**src/rtl/dh_key_encrypt.sv**
```systemverilog
// Diffie-Hellman key derivation (MSB-first square-and-multiply, k = base^exp mod m)
// followed by nibble encryption c = msg ^ k; one modular multiply per cycle.
module dh_key_encrypt #(
  parameter int unsigned W = 4,
  parameter int unsigned E = 4
) (
  input  logic         clk,
  input  logic         rst,
  input  logic         start,
  input  logic [W-1:0] base_i,
  input  logic [E-1:0] exp_i,
  input  logic [W-1:0] mod_i,
  input  logic [W-1:0] msg_i,
  output logic         busy,
  output logic         done,
  output logic [W-1:0] k_o,
  output logic [W-1:0] c_o
);

  localparam int unsigned IW = (E > 1) ? $clog2(E) : 1;

  typedef enum logic [2:0] {StIdle, StLoad, StSqr, StMul, StFin} state_e;

  state_e         state_q, state_d;
  logic [W-1:0]   base_q, base_d;
  logic [W-1:0]   mod_q, mod_d;
  logic [W-1:0]   msg_q, msg_d;
  logic [E-1:0]   exp_q, exp_d;
  logic [W-1:0]   b_q, b_d;
  logic [W-1:0]   acc_q, acc_d;
  logic [IW-1:0]  idx_q, idx_d;
  logic [W-1:0]   k_q, k_d;
  logic [W-1:0]   c_q, c_d;
  logic           done_q, done_d;

  logic [2*W-1:0] op_a, op_b, prod, divisor, rem;

  // Shared multiplier/reducer: LOAD reduces base (base*1 mod m), SQR squares, MUL multiplies by b.
  always_comb begin
    op_a = {{W{1'b0}}, acc_q};
    op_b = {{W{1'b0}}, acc_q};
    if (state_q == StLoad) begin
      op_a = {{W{1'b0}}, base_q};
      op_b = {{(2*W-1){1'b0}}, 1'b1};
    end else if (state_q == StMul) begin
      op_b = {{W{1'b0}}, b_q};
    end
    prod = op_a * op_b;
    // m=0 never reaches the reducer's consumers; keep the divide well defined anyway.
    divisor = (mod_q == '0) ? {{(2*W-1){1'b0}}, 1'b1} : {{W{1'b0}}, mod_q};
    rem     = prod % divisor;
  end

  always_comb begin
    state_d = state_q;
    base_d  = base_q;
    mod_d   = mod_q;
    msg_d   = msg_q;
    exp_d   = exp_q;
    b_d     = b_q;
    acc_d   = acc_q;
    idx_d   = idx_q;
    k_d     = k_q;
    c_d     = c_q;
    done_d  = 1'b0;

    unique case (state_q)
      StIdle: begin
        if (start) begin
          base_d  = base_i;
          exp_d   = exp_i;
          mod_d   = mod_i;
          msg_d   = msg_i;
          state_d = StLoad;
        end
      end
      StLoad: begin
        if (mod_q[W-1:1] == '0) begin
          acc_d   = '0;
          state_d = StFin;
        end else begin
          acc_d   = W'(1);
          b_d     = rem[W-1:0];
          idx_d   = IW'(E - 1);
          state_d = StSqr;
        end
      end
      StSqr: begin
        acc_d = rem[W-1:0];
        if (exp_q[idx_q]) begin
          state_d = StMul;
        end else if (idx_q == '0) begin
          state_d = StFin;
        end else begin
          idx_d = idx_q - IW'(1);
        end
      end
      StMul: begin
        acc_d = rem[W-1:0];
        if (idx_q == '0) begin
          state_d = StFin;
        end else begin
          idx_d   = idx_q - IW'(1);
          state_d = StSqr;
        end
      end
      StFin: begin
        k_d     = acc_q;
        c_d     = acc_q ^ msg_q;
        done_d  = 1'b1;
        state_d = StIdle;
      end
      default: state_d = StIdle;
    endcase
  end

  always_ff @(posedge clk or negedge rst) begin
    if (!rst) begin
      state_q <= StIdle;
      base_q  <= '0;
      mod_q   <= '0;
      msg_q   <= '0;
      exp_q   <= '0;
      b_q     <= '0;
      acc_q   <= '0;
      idx_q   <= '0;
      k_q     <= '0;
      c_q     <= '0;
      done_q  <= 1'b0;
    end else begin
      state_q <= state_d;
      base_q  <= base_d;
      mod_q   <= mod_d;
      msg_q   <= msg_d;
      exp_q   <= exp_d;
      b_q     <= b_d;
      acc_q   <= acc_d;
      idx_q   <= idx_d;
      k_q     <= k_d;
      c_q     <= c_d;
      done_q  <= done_d;
    end
  end

  assign busy = (state_q != StIdle);
  assign done = done_q;
  assign k_o  = k_q;
  assign c_o  = c_q;

endmodule

```
**config.mk**
```make
export PLATFORM = asap7
export DESIGN_NAME = dh_key_encrypt
export DESIGN_NICKNAME = d
export VERILOG_FILES = /design/src/rtl/dh_key_encrypt.sv
export SDC_FILE = /design/constraint.sdc
export NUM_CORES = 1
export LEC_CHECK = 0
export BUFFER_PORTS_ARGS = -buffer_cell BUFx2_ASAP7_75t_R
export CAP_MARGIN = 0
export CORE_MARGIN = 2
export CORE_UTILIZATION = 63
export CORNER = TC
export CTS_BUF_LIST = BUFx4_ASAP7_75t_R BUFx8_ASAP7_75t_R
export DETAILED_ROUTE_END_ITERATION = 12
export PLACE_DENSITY = 0.81
export SYNTH_ARGS = -nofsm -noshare
export SYNTH_HDL_FRONTEND = slang
export SYNTH_SLANG_ARGS = --single-unit
```
**constraint.sdc**
```tcl
# times in ps, capacitances in fF
create_clock -name clk -period 1924 [get_ports clk]
set_input_delay 384.8 -clock clk [delete_from_list [all_inputs] [get_ports clk]]
set_output_delay 384.8 -clock clk [all_outputs]
set_load 3 [all_outputs]
```
==> results of run 1 <==
[metrics by stage]
| stage | hold WS, ps | setup TNS, ps | area (um2) | util [%] |
|---|---|---|---|---|
| floorplan | 63.5 | 0 | 63.8 | - |
| global placement | 67.9 | 0 | 66.0 | 69.1 |
| detailed placement | 69.0 | 0 | 66.0 | 69.1 |
| CTS | 69.1 | 0 | 66.8 | 69.9 |
| global route | 71.1 | -0.352 | 66.9 | 70.0 |
| finish | 69.7 | 0 | 66.9 | 70.0 |
[worst paths after layout]
check                            from  endpoint  slack (ps)  cells past startpoint
setup / recovery           state_q[1]  acc_q[2]          58                     52
hold / removal                 b_q[1]    b_q[1]          70                      1
setup reg to reg           state_q[1]  acc_q[2]          58                     52
hold reg to reg                b_q[1]    b_q[1]          70                      1
max in group asynchronous         rst  mod_q[3]        1533                      1
min in group asynchronous         rst      done         350                      1
[state kept, by name, summed over array words and instances (netlist names)]
name	cells
idx_q	2
state_q	3
msg_q	4
c_o	4
acc_q	4
mod_q	4
done	1
exp_q	4
base_q	4
k_o	4
b_q	4
[per-layer routing]
layer,vias to the layer above,track usage [%]
M5,0,1.21
M7,-,0
M4,29,1.79
M1,1769,-
M3,273,16.9
M6,0,0
M2,2507,14.9
[worst max-delay path, delay by kind of cell, from the launching register on]
family	cells	cell delay [ps]
simple gates	12	408
xor+xnor	8	263
buf+inv	7	179
flops	1	94
compound gates	17	557
fa+ha+maj	8	337
[logic make-up (layout without fill, tap and decap cells)]
kind of cell / after synthesis / count (layout) / share of synthesized area (%)
AOI/OAI and AO/OA: 160 / 160 / 30.5
xor gates and xnor gates: 27 / 27 / 7.04
adders and majority gates: 17 / 17 / 4.88
buffers and inverters: 74 / 88 / 6.92
DFF: 38 / 38 / 23.2
other: 1 / 38 / 0.0704
and+or+nand+nor: 180 / 180 / 27.4
[cell type report]
cell class / instances / area, um2 / area share (%)
timing repair buffer: 31 / 2.36 / 3.53
clock buffer: 6 / 0.612 / 0.915
inverter: 49 / 2.19 / 3.27
multi-input combinational: 384 / 43.4 / 64.9
clock inverter: 2 / 0.160 / 0.240
tie: 38 / 1.66 / 2.48
sequential: 38 / 14.4 / 21.5
tap: 72 / 2.10 / 3.14
[layout by cell type (no fill, tap or decap), types with 19 or more instances in the layout]
cell                     synthesis  routed
AOI21x1_ASAP7_75t_R             19      19
AO21x1_ASAP7_75t_R              49      49
AND2x2_ASAP7_75t_R              30      30
TIEHIx1_ASAP7_75t_R              1      38
OA21x2_ASAP7_75t_R              24      24
INVx1_ASAP7_75t_R               47      47
NAND2x1_ASAP7_75t_R             31      31
DFFASRHQNx1_ASAP7_75t_R         38      38
NOR2x1_ASAP7_75t_R              37      37
OR3x1_ASAP7_75t_R               25      25
BUFx2_ASAP7_75t_R               17      28
[synthesized netlist by cell type (3+ instances only)]
library cell             count  share of area (%)
XOR2x2_ASAP7_75t_R          13                3.4
AND2x2_ASAP7_75t_R          30                4.2
OAI22x1_ASAP7_75t_R          5                1.2
AND4x1_ASAP7_75t_R           7                1.1
DFFASRHQNx1_ASAP7_75t_R     38                 23
BUFx2_ASAP7_75t_R           17                2.0
AOI22x1_ASAP7_75t_R          4               0.94
FAx1_ASAP7_75t_R            11                3.6
OA31x2_ASAP7_75t_R           3                1.1
AO221x1_ASAP7_75t_R          4               0.94
OA21x2_ASAP7_75t_R          24                3.9
AO32x1_ASAP7_75t_R           6                1.1
NAND2x1_ASAP7_75t_R         31                4.4
AND3x1_ASAP7_75t_R          17                2.4
XNOR2x1_ASAP7_75t_R          3               0.84
OR3x1_ASAP7_75t_R           25                3.5
AOI21x1_ASAP7_75t_R         19                3.6
OAI21x1_ASAP7_75t_R         12                2.3
INVx1_ASAP7_75t_R           47                3.3
AO21x1_ASAP7_75t_R          49                6.9
NAND3x1_ASAP7_75t_R          8                2.1
OR4x1_ASAP7_75t_R            5               0.82
XNOR2x2_ASAP7_75t_R         11                2.8
MAJx2_ASAP7_75t_R            6                1.3
AOI211x1_ASAP7_75t_R         5                1.4
NOR2x1_ASAP7_75t_R          37                5.2
OR2x2_ASAP7_75t_R           15                2.1
OA211x2_ASAP7_75t_R         14                2.6
AO211x2_ASAP7_75t_R          4                1.5
BUFx3_ASAP7_75t_R            4               0.56
NOR3x1_ASAP7_75t_R           3               0.77
==> flow_summary_export.csv, run 1 <==
group,metric,value,unit
clock_network,cts_tree,"built",
timing,min_period_over_period,97.0,%
place,place.port_buffers,28,
drt,wl,1170,um
global_routing,first_pass_grt_wire_length,1940,um
drt,detail_route_antenna_nets,0,
final_layout,num-fill-cells,528,
setup_path,crit_required,1964,ps
place,gp_congestion,0.581,
clock_network,clock_path_buffers,2,
drt,top_signal_layer_used,"M5",
setup_path,slowest_delay,94,ps
timing,finalHoldViolations,0,
timing,max-slew-margin-rel,46.6,%
clock_network,post-cts-setup-buffer-count,0,
timing,final_critical_path_setup_slack,57.7,ps
clock_network,cts_max_level,2,
global_routing,via_count_of_the_first_global_routing_pass,4226,
clock_network,cts_hold_repair.buffers,0,
timing,final-max-slew-violation-count,0,
setup_path,path_max_fanout,10,
die,coreArea,95.5,um2
clock_network,clk_pin_slew_worst_paths,24,ps
yosys,postSynth.topFlopCell,"DFFASRHQNx1_ASAP7_75t_R",
global_routing,largest_net_degree_at_the_start_of_global_routing,39,
global_routing,all_layer_gr_usage,7.29,%
drt,drt_iter0_drc,119,
yosys,postSynthRegisterBits,38,
yosys,number_of_different_library_cells_in_the_post_synthesis_netlist,46,
clock_network,clkLatencyLatePin,57,ps
die,die_width,13.9,um
yosys,postSynth.asyncResetShare,100,%
yosys,yosys_warnings,1,
drt,wl_m3,657,um
drt,num_vias,4578,
place,place_worst_setup_slack,63.4,ps
die,design.portCount,29,
drt,detail_route.drc_violations,0,
global_routing,sum_of_overflow_across_all_layers_after_global_routing,0,
final_layout,total_inserted_antenna_cells,0,
clock_network,cts.root.buffer_cell,"BUFx4_ASAP7_75t_R",
timing,achievable-frequency,536,MHz
drt,m4RoutedLength,103,um
min_path,worst_hold_path_type,"flop to flop",
setup_path,critPathKind,"flop to flop",
place,dpl.cell_count,611,
yosys,mappedNetlistArea,62.2,um2
yosys,syn-instance-count,497,
yosys,post_synth.cell_area_avg,0.125,um2
final_layout,area.growth.synth_to_final,7.62,%
yosys,seq_area_frac_synth,23.2,%
final_layout,finalNetCount,577,
run,timing.max_cap.violations,0,
setup_path,cp.arrival,1906,ps
place,dp_hpwl,950,um
run_status,outcome,"finished clean",
drt,detail_route.first_pass.iterations,3,
setup_path,cp-end-kind,"flop",
die,initial_utilization,65.1,%
setup_path,critPathSlowestCell,"DFFASRHQNx1_ASAP7_75t_R",
setup_path,crit_path_launch_type,"flop",
clock_network,cts_buffers,5,
die,num_rows,36,
drt,wl_m2,391,um
final_layout,final-instance-count-excl-fill,620,
drt,detail_route.vias_per_cell,7.38,
clock_network,cts.sink_count,38,
drt,wire_per_inst,1.88,um
clock_network,cts.repair.resized,0,
timing,finalSetupViolations,0,
die,area_of_the_die,194,um2
timing,finalWorstPathRequiredPeriod,1866,ps
timing,clock-skew-final,4.31,ps
timing,slew_worst_pin,171,ps
die,die_h,13.9,um
final_layout,drive_above_1_share,31.4,%
Power of run 1 is left out: the tool's default activity adds up to more than one toggle a clock period on the data nets, which glitch-free logic cannot reach.
==> run 2: changes to the inputs <==
Settings changed: ABC_AREA set to 1, CORE_MARGIN 2 to 1.2.
==> run 2 against run 1 <==
Setup slack better by 160 ps. Synthesized cell count increased by 12%. First-iteration DRC count fell by 62%. Non-clock buffer count decreased by 3. Critical path depth rose by 3. Final cell count is 12% higher. Via count barely moved. Final area increased by 5.7%. Clock skew shrank 0.88 ps. Global-route usage grew 1.5 points. Die area shrank 19%. Largest cell class unchanged. Highest routed layer unchanged.
==> flow_summary_export.csv, run 2 <==
group,metric,value,unit
timing,finalHoldViolations,0,
global_routing,via_count_of_the_first_global_routing_pass,4400,
yosys,post_synth.cell_area_avg,0.117,um2
timing,clock-skew-final,3.43,ps
die,area_of_the_die,158,um2
drt,drt_iter0_drc,45,
setup_path,critPathKind,"flop to flop",
run_status,outcome,"finished clean",
drt,m4RoutedLength,83,um
final_layout,finalNetCount,648,
final_layout,num-fill-cells,608,
yosys,mappedNetlistArea,65.0,um2
final_layout,area.growth.synth_to_final,8.82,%
timing,setup_total_negative_slack,0,ps
setup_path,crit_path_frequent_cell,"NAND2x1_ASAP7_75t_R",
yosys,synthDominantCellAreaShare,22.2,%
yosys,number_of_different_library_cells_in_the_post_synthesis_netlist,27,
drt,detail_route.first_pass.iterations,3,
drt,wl,1120,um
clock_network,clock_path_buffers,2,
global_routing,largest_net_degree_at_the_start_of_global_routing,39,
min_path,min_delay_path_depth,1,
place,place.port_buffers,28,
clock_network,cts.sink_count,38,
setup_path,cp-end-kind,"flop",
die,num_rows,37,
timing,max-slew-margin-rel,26.8,%
clock_network,cts_buffers,5,
die,die_h,12.6,um
clock_network,cts.root.buffer_cell,"BUFx4_ASAP7_75t_R",
drt,num_vias,4581,
yosys,ranking_of_synthesized_cells_by_area,"DFFASRHQNx1_ASAP7_75t_R 22%, NOR2x1_ASAP7_75t_R 10%, OAI21x1_ASAP7_75t_R 10%, AOI21x1_ASAP7_75t_R 9.7%, NAND2x1_ASAP7_75t_R 9.0%",
setup_path,critPathSlowestCell,"DFFASRHQNx1_ASAP7_75t_R",
clock_network,clk_pin_slew_worst_paths,26,ps
clock_network,cts_tree,"built",
final_layout,post_layout_instance_area,70.7,um2
timing,finalWorstPathRequiredPeriod,1708,ps
timing,slew_worst_pin,234,ps
clock_network,clkLatencyLatePin,57,ps
setup_path,path_max_fanout,9,
final_layout,multi_input_comb_area,45.2,um2
place,post_dp_cell_area,69.9,um2
die,coreArea,101,um2
yosys,synthTopCellsByCount,"89 x INVx1_ASAP7_75t_R, 76 x NOR2x1_ASAP7_75t_R, 67 x NAND2x1_ASAP7_75t_R",
timing,achievable-frequency,585,MHz
final_layout,final_cell_mix,"89 x INVx1_ASAP7_75t_R, 76 x NOR2x1_ASAP7_75t_R, 67 x NAND2x1_ASAP7_75t_R",
setup_path,cp.arrival,1746,ps
setup_path,slowest_delay,108,ps
setup_path,crit_path_launch_type,"flop",
drt,detail_route.vias_per_cell,6.61,
drt,wire_per_inst,1.62,um
die,die_width,12.6,um
global_routing,all_layer_gr_usage,8.83,%
final_layout,layout_commonest_cell,"INVx1_ASAP7_75t_R",
clock_network,post-cts-setup-buffer-count,0,
yosys,synth.most_common_cell,"INVx1_ASAP7_75t_R",
run,timing.max_cap.violations,0,
place,dp_hpwl,942,um
yosys,postSynth.topFlopCell,"DFFASRHQNx1_ASAP7_75t_R",
timing,min_period_over_period,88.8,%
yosys,syn-instance-count,557,
final_layout,ff_latch_area,14.4,um2
final_layout,total_inserted_antenna_cells,0,
yosys,postSynthRegisterBits,38,
yosys,yosys_warnings,1,
setup_path,ff2ff_setup_slack,216,ps
die,design.portCount,29,
drt,wl_m3,572,um
drt,wl_m2,450,um
yosys,seq_area_frac_synth,22.2,%
clock_network,cts.repair.resized,0,
drt,detail_route.drc_violations,0,
final_layout,drive_above_1_share,21.2,%
yosys,postSynth.asyncResetShare,100,%
global_routing,sum_of_overflow_across_all_layers_after_global_routing,0,
place,gp_congestion,0.605,
clock_network,cts_max_level,2,
timing,finalSetupViolations,0,
yosys,yosys.area.top_type,"DFFASRHQNx1_ASAP7_75t_R",
clock_network,cts_hold_repair.buffers,0,
timing,grt_setup_unrepaired,"no",
global_routing,first_pass_grt_wire_length,1940,um
setup_path,crit_required,1962,ps
timing,final-max-slew-violation-count,0,
die,initial_utilization,64.4,%
setup_path,reg2reg_depth,55,
min_path,worst_hold_path_type,"flop to flop",
drt,detail_route_antenna_nets,0,
run 2: cell types whose count changed after synthesis, moves of 14 or more:
| cell | before | now |
|---|---|---|
| AO21x1_ASAP7_75t_R | 49 | 21 |
| AOI21x1_ASAP7_75t_R | 19 | 54 |
| INVx1_ASAP7_75t_R | 47 | 89 |
| NAND2x1_ASAP7_75t_R | 31 | 67 |
| NOR2x1_ASAP7_75t_R | 37 | 76 |
| OAI21x1_ASAP7_75t_R | 12 | 57 |
| OR2x2_ASAP7_75t_R | 15 | 1 |
| OR3x1_ASAP7_75t_R | 25 | 4 |
run 2: path summary, 6_finish.rpt:
kind,end,startpoint
max in group asynchronous,state_q[1],rst
hold reg to reg,idx_q[1],idx_q[1]
setup / recovery,acc_q[1],state_q[1]
min in group asynchronous,c_o[3],rst
hold / removal,idx_q[1],idx_q[1]
setup reg to reg,acc_q[1],state_q[1]
run 2: cell type report:
cell class | instances | share of cell area, %
timing repair buffer | 28 | 2.89
clock buffer | 5 | 0.722
clock inverter | 3 | 0.351
tap | 74 | 3.05
inverter | 98 | 6.27
sequential | 38 | 20.4
tie | 38 | 2.35
multi-input combinational | 409 | 64.0
run 2: cell families after synthesis:
group	after synthesis	synth area share (%)
AND/OR/NAND/NOR	213	32.4
AO/OA/AOI/OAI	156	26.7
buffers and inverters	109	8.12
flip-flops	38	22.2
XOR/XNOR	28	6.91
adder cells (fa/ha/maj)	12	3.66
other	1	0.0673
run 2: worst max-delay path: cells and delay by family (launching register included):
kind,cells,cell delay [ps]
AND/OR/NAND/NOR,23,543
adder cells (fa/ha/maj),6,288
flip-flops,1,108
XOR/XNOR,3,120
AO/OA/AOI/OAI,14,377
buffers and inverters,9,241
run 2: layer usage:
| layer | GRT usage, % | vias up | share of wire [%] |
|---|---|---|---|
| M7 | 0 | - | 0 |
| M6 | 0 | 0 | 0 |
| M5 | 1.34 | 0 | 1.5 |
| M4 | 1.79 | 22 | 7.4 |
| M3 | 18.4 | 215 | 51 |
| M2 | 21.1 | 2526 | 40 |
| M1 | - | 1818 | - |
run 2: stage by stage:
stage / setup WS, ps / utilization (%) / hold WS (ps) / cells
after detailed placement: 216 / 69.3 / 66.4 / 685
after CTS: 216 / 70.1 / 66.4 / 693
final: 216 / 70.1 / 66.6 / 693
after global routing: 129 / 70.1 / 70.0 / 693
after floorplan: 350 / - / 62.9 / 594
after global placement: 255 / 69.3 / 66.2 / 685
Power of run 2 is left out for the same reason.
==> run 3: changes to the inputs <==
Settings changed: CORE_UTILIZATION 63 to 40, MAX_ROUTING_LAYER set to M5, PLACE_DENSITY 0.81 to 0.55, SLEW_MARGIN set to 20.
==> run 3 against run 2 <==
Sequential share of layout area shrank 0.23 points. Wire length up 7.0%. Flip-flop and latch count did not move. Critical path type unchanged. First-iteration DRC count increased by 84%. Non-clock buffer count up 2. Setup slack worse by 9.6 ps. Final cell count increased by 2.9%.
==> flow_summary_export.csv, run 3 (synthesis results as in run 2) <==
group,metric,value,unit
die,die_width,15.1,um
setup_path,r2r-end,"acc_q[1]",
min_path,worst_hold_path_type,"flop to flop",
timing,setup_total_negative_slack,0,ps
final_layout,total_inserted_antenna_cells,0,
timing,clock-skew-final,4.38,ps
drt,detail_route.drc_violations,0,
drt,wl,1200,um
clock_network,cts.repair.resized,0,
setup_path,reg2reg_depth,56,
die,initial_utilization,41.2,%
global_routing,all_layer_gr_usage,8.71,%
clock_network,clkLatencyLatePin,58,ps
drt,num_vias,4397,
clock_network,cts_hold_repair.buffers,0,
setup_path,crit_path_launch_type,"flop",
setup_path,ff2ff_setup_slack,206,ps
final_layout,area.growth.synth_to_final,10.1,%
setup_path,critPathSlowestCell,"DFFASRHQNx1_ASAP7_75t_R",
setup_path,slowest_delay,108,ps
timing,finalSetupViolations,0,
clock_network,clk_pin_slew_worst_paths,27,ps
timing,hold_ws,67.6,ps
setup_path,launch_instance_of_the_worst_register_to_register_path,"state_q[1]",
die,num_rows,46,
run,timing.max_cap.violations,0,
final_layout,layout_commonest_cell,"INVx1_ASAP7_75t_R",
setup_path,path_max_fanout,9,
run_status,outcome,"finished clean",
global_routing,sum_of_overflow_across_all_layers_after_global_routing,0,
clock_network,cts.sink_count,38,
place,gp_congestion,0.584,
drt,detail_route_antenna_nets,0,
clock_network,post-cts-setup-buffer-count,0,
setup_path,cp.arrival,1756,ps
min_path,timing.hold.worst_endpoint,"idx_q[1]",
drt,detail_route.vias_per_cell,6.17,
timing,min_period_over_period,89.3,%
timing,finalWorstPathRequiredPeriod,1718,ps
final_layout,num-fill-cells,868,
drt,detail_route.first_pass.iterations,3,
drt,drt_iter0_drc,83,
min_path,min_delay_path_depth,1,
global_routing,via_count_of_the_first_global_routing_pass,4315,
final_layout,ff_latch_area,14.4,um2
final_layout,final_cell_mix,"89 x INVx1_ASAP7_75t_R, 76 x NOR2x1_ASAP7_75t_R, 67 x NAND2x1_ASAP7_75t_R",
place,place.port_buffers,28,
die,die_h,15.1,um
min_path,hold_path_startpoint,"idx_q[1]",
global_routing,first_pass_grt_wire_length,2030,um
setup_path,crit_path_frequent_cell,"NAND2x1_ASAP7_75t_R",
setup_path,cp.buffers_inverters,10,
place,dp_hpwl,1000,um
setup_path,crit_required,1963,ps
final_layout,drive_above_1_share,21.4,%
clock_network,clock_path_buffers,2,
timing,achievable-frequency,582,MHz
final_layout,finalNetCount,650,
setup_path,cp-end-kind,"flop",
clock_network,cts.root.buffer_cell,"BUFx4_ASAP7_75t_R",
timing,finalHoldViolations,0,
die,coreArea,158,um2
timing,final-max-slew-violation-count,0,
die,design.portCount,29,
setup_path,crit_path_start,"state_q[1]",
clock_network,cts_tree,"built",
drt,wire_per_inst,1.69,um
die,area_of_the_die,229,um2
setup_path,critPathKind,"flop to flop",
setup_path,cp_top_family,"compound AO/OA/AOI/OAI gates",
timing,max-slew-margin-rel,44.9,%
global_routing,largest_net_degree_at_the_start_of_global_routing,39,
clock_network,cts_buffers,5,
timing,slew_worst_pin,176,ps
clock_network,cts_max_level,2,
final_layout,multi_input_comb_area,45.2,um2
timing,grt_setup_unrepaired,"no",
==> run 3: cell types whose count changed in the layout (fill, tap and decap cells not counted) <==
cell	previous run	this run
BUFx6f_ASAP7_75t_R	0	2
==> run 3: worst max-delay path by stage <==
stage                     endpoint  depth (start not counted)
after global routing      acc_q[1]                         56
after detailed placement    b_q[1]                         56
after CTS                 acc_q[1]                         56
after global placement    acc_q[1]                         56
after floorplan             b_q[1]                         57
final                     acc_q[1]                         56
==> run 3: cell type report <==
cell class | count | area share (%)
Clock buffer | 5 | 0.714
Timing Repair Buffer | 30 | 3.26
Sequential cell | 38 | 20.1
Inverter | 98 | 6.20
Multi-Input combinational cell | 409 | 63.3
Tie cell | 38 | 2.32
Tap cell | 92 | 3.75
Clock inverter | 3 | 0.347
==> run 3: stage by stage <==
stage               worst slack (ps)  util [%]  area (um2)  cells
finish                           206      45.4        71.5    713
CTS                              206      45.2        71.2    711
floorplan                        350         -        66.6    594
detailed placement               209      44.7        70.5    703
global route                     117      45.4        71.5    713
global placement                 246      44.7        70.5    703
==> run 3: metal layers <==
layer / global-route usage (%) / share of wire (%) / wire length [um] / vias to the layer above
M3: 14.8 / 53 / 641 / 111
M7: - / 0 / 0 / -
M4: 0.945 / 3.2 / 39 / 25
M5: 1.36 / 2.4 / 29 / 0
M1: - / - / - / 1823
M6: - / 0 / 0 / 0
M2: 15.0 / 41 / 493 / 2438
Power of run 3 is left out for the same reason.
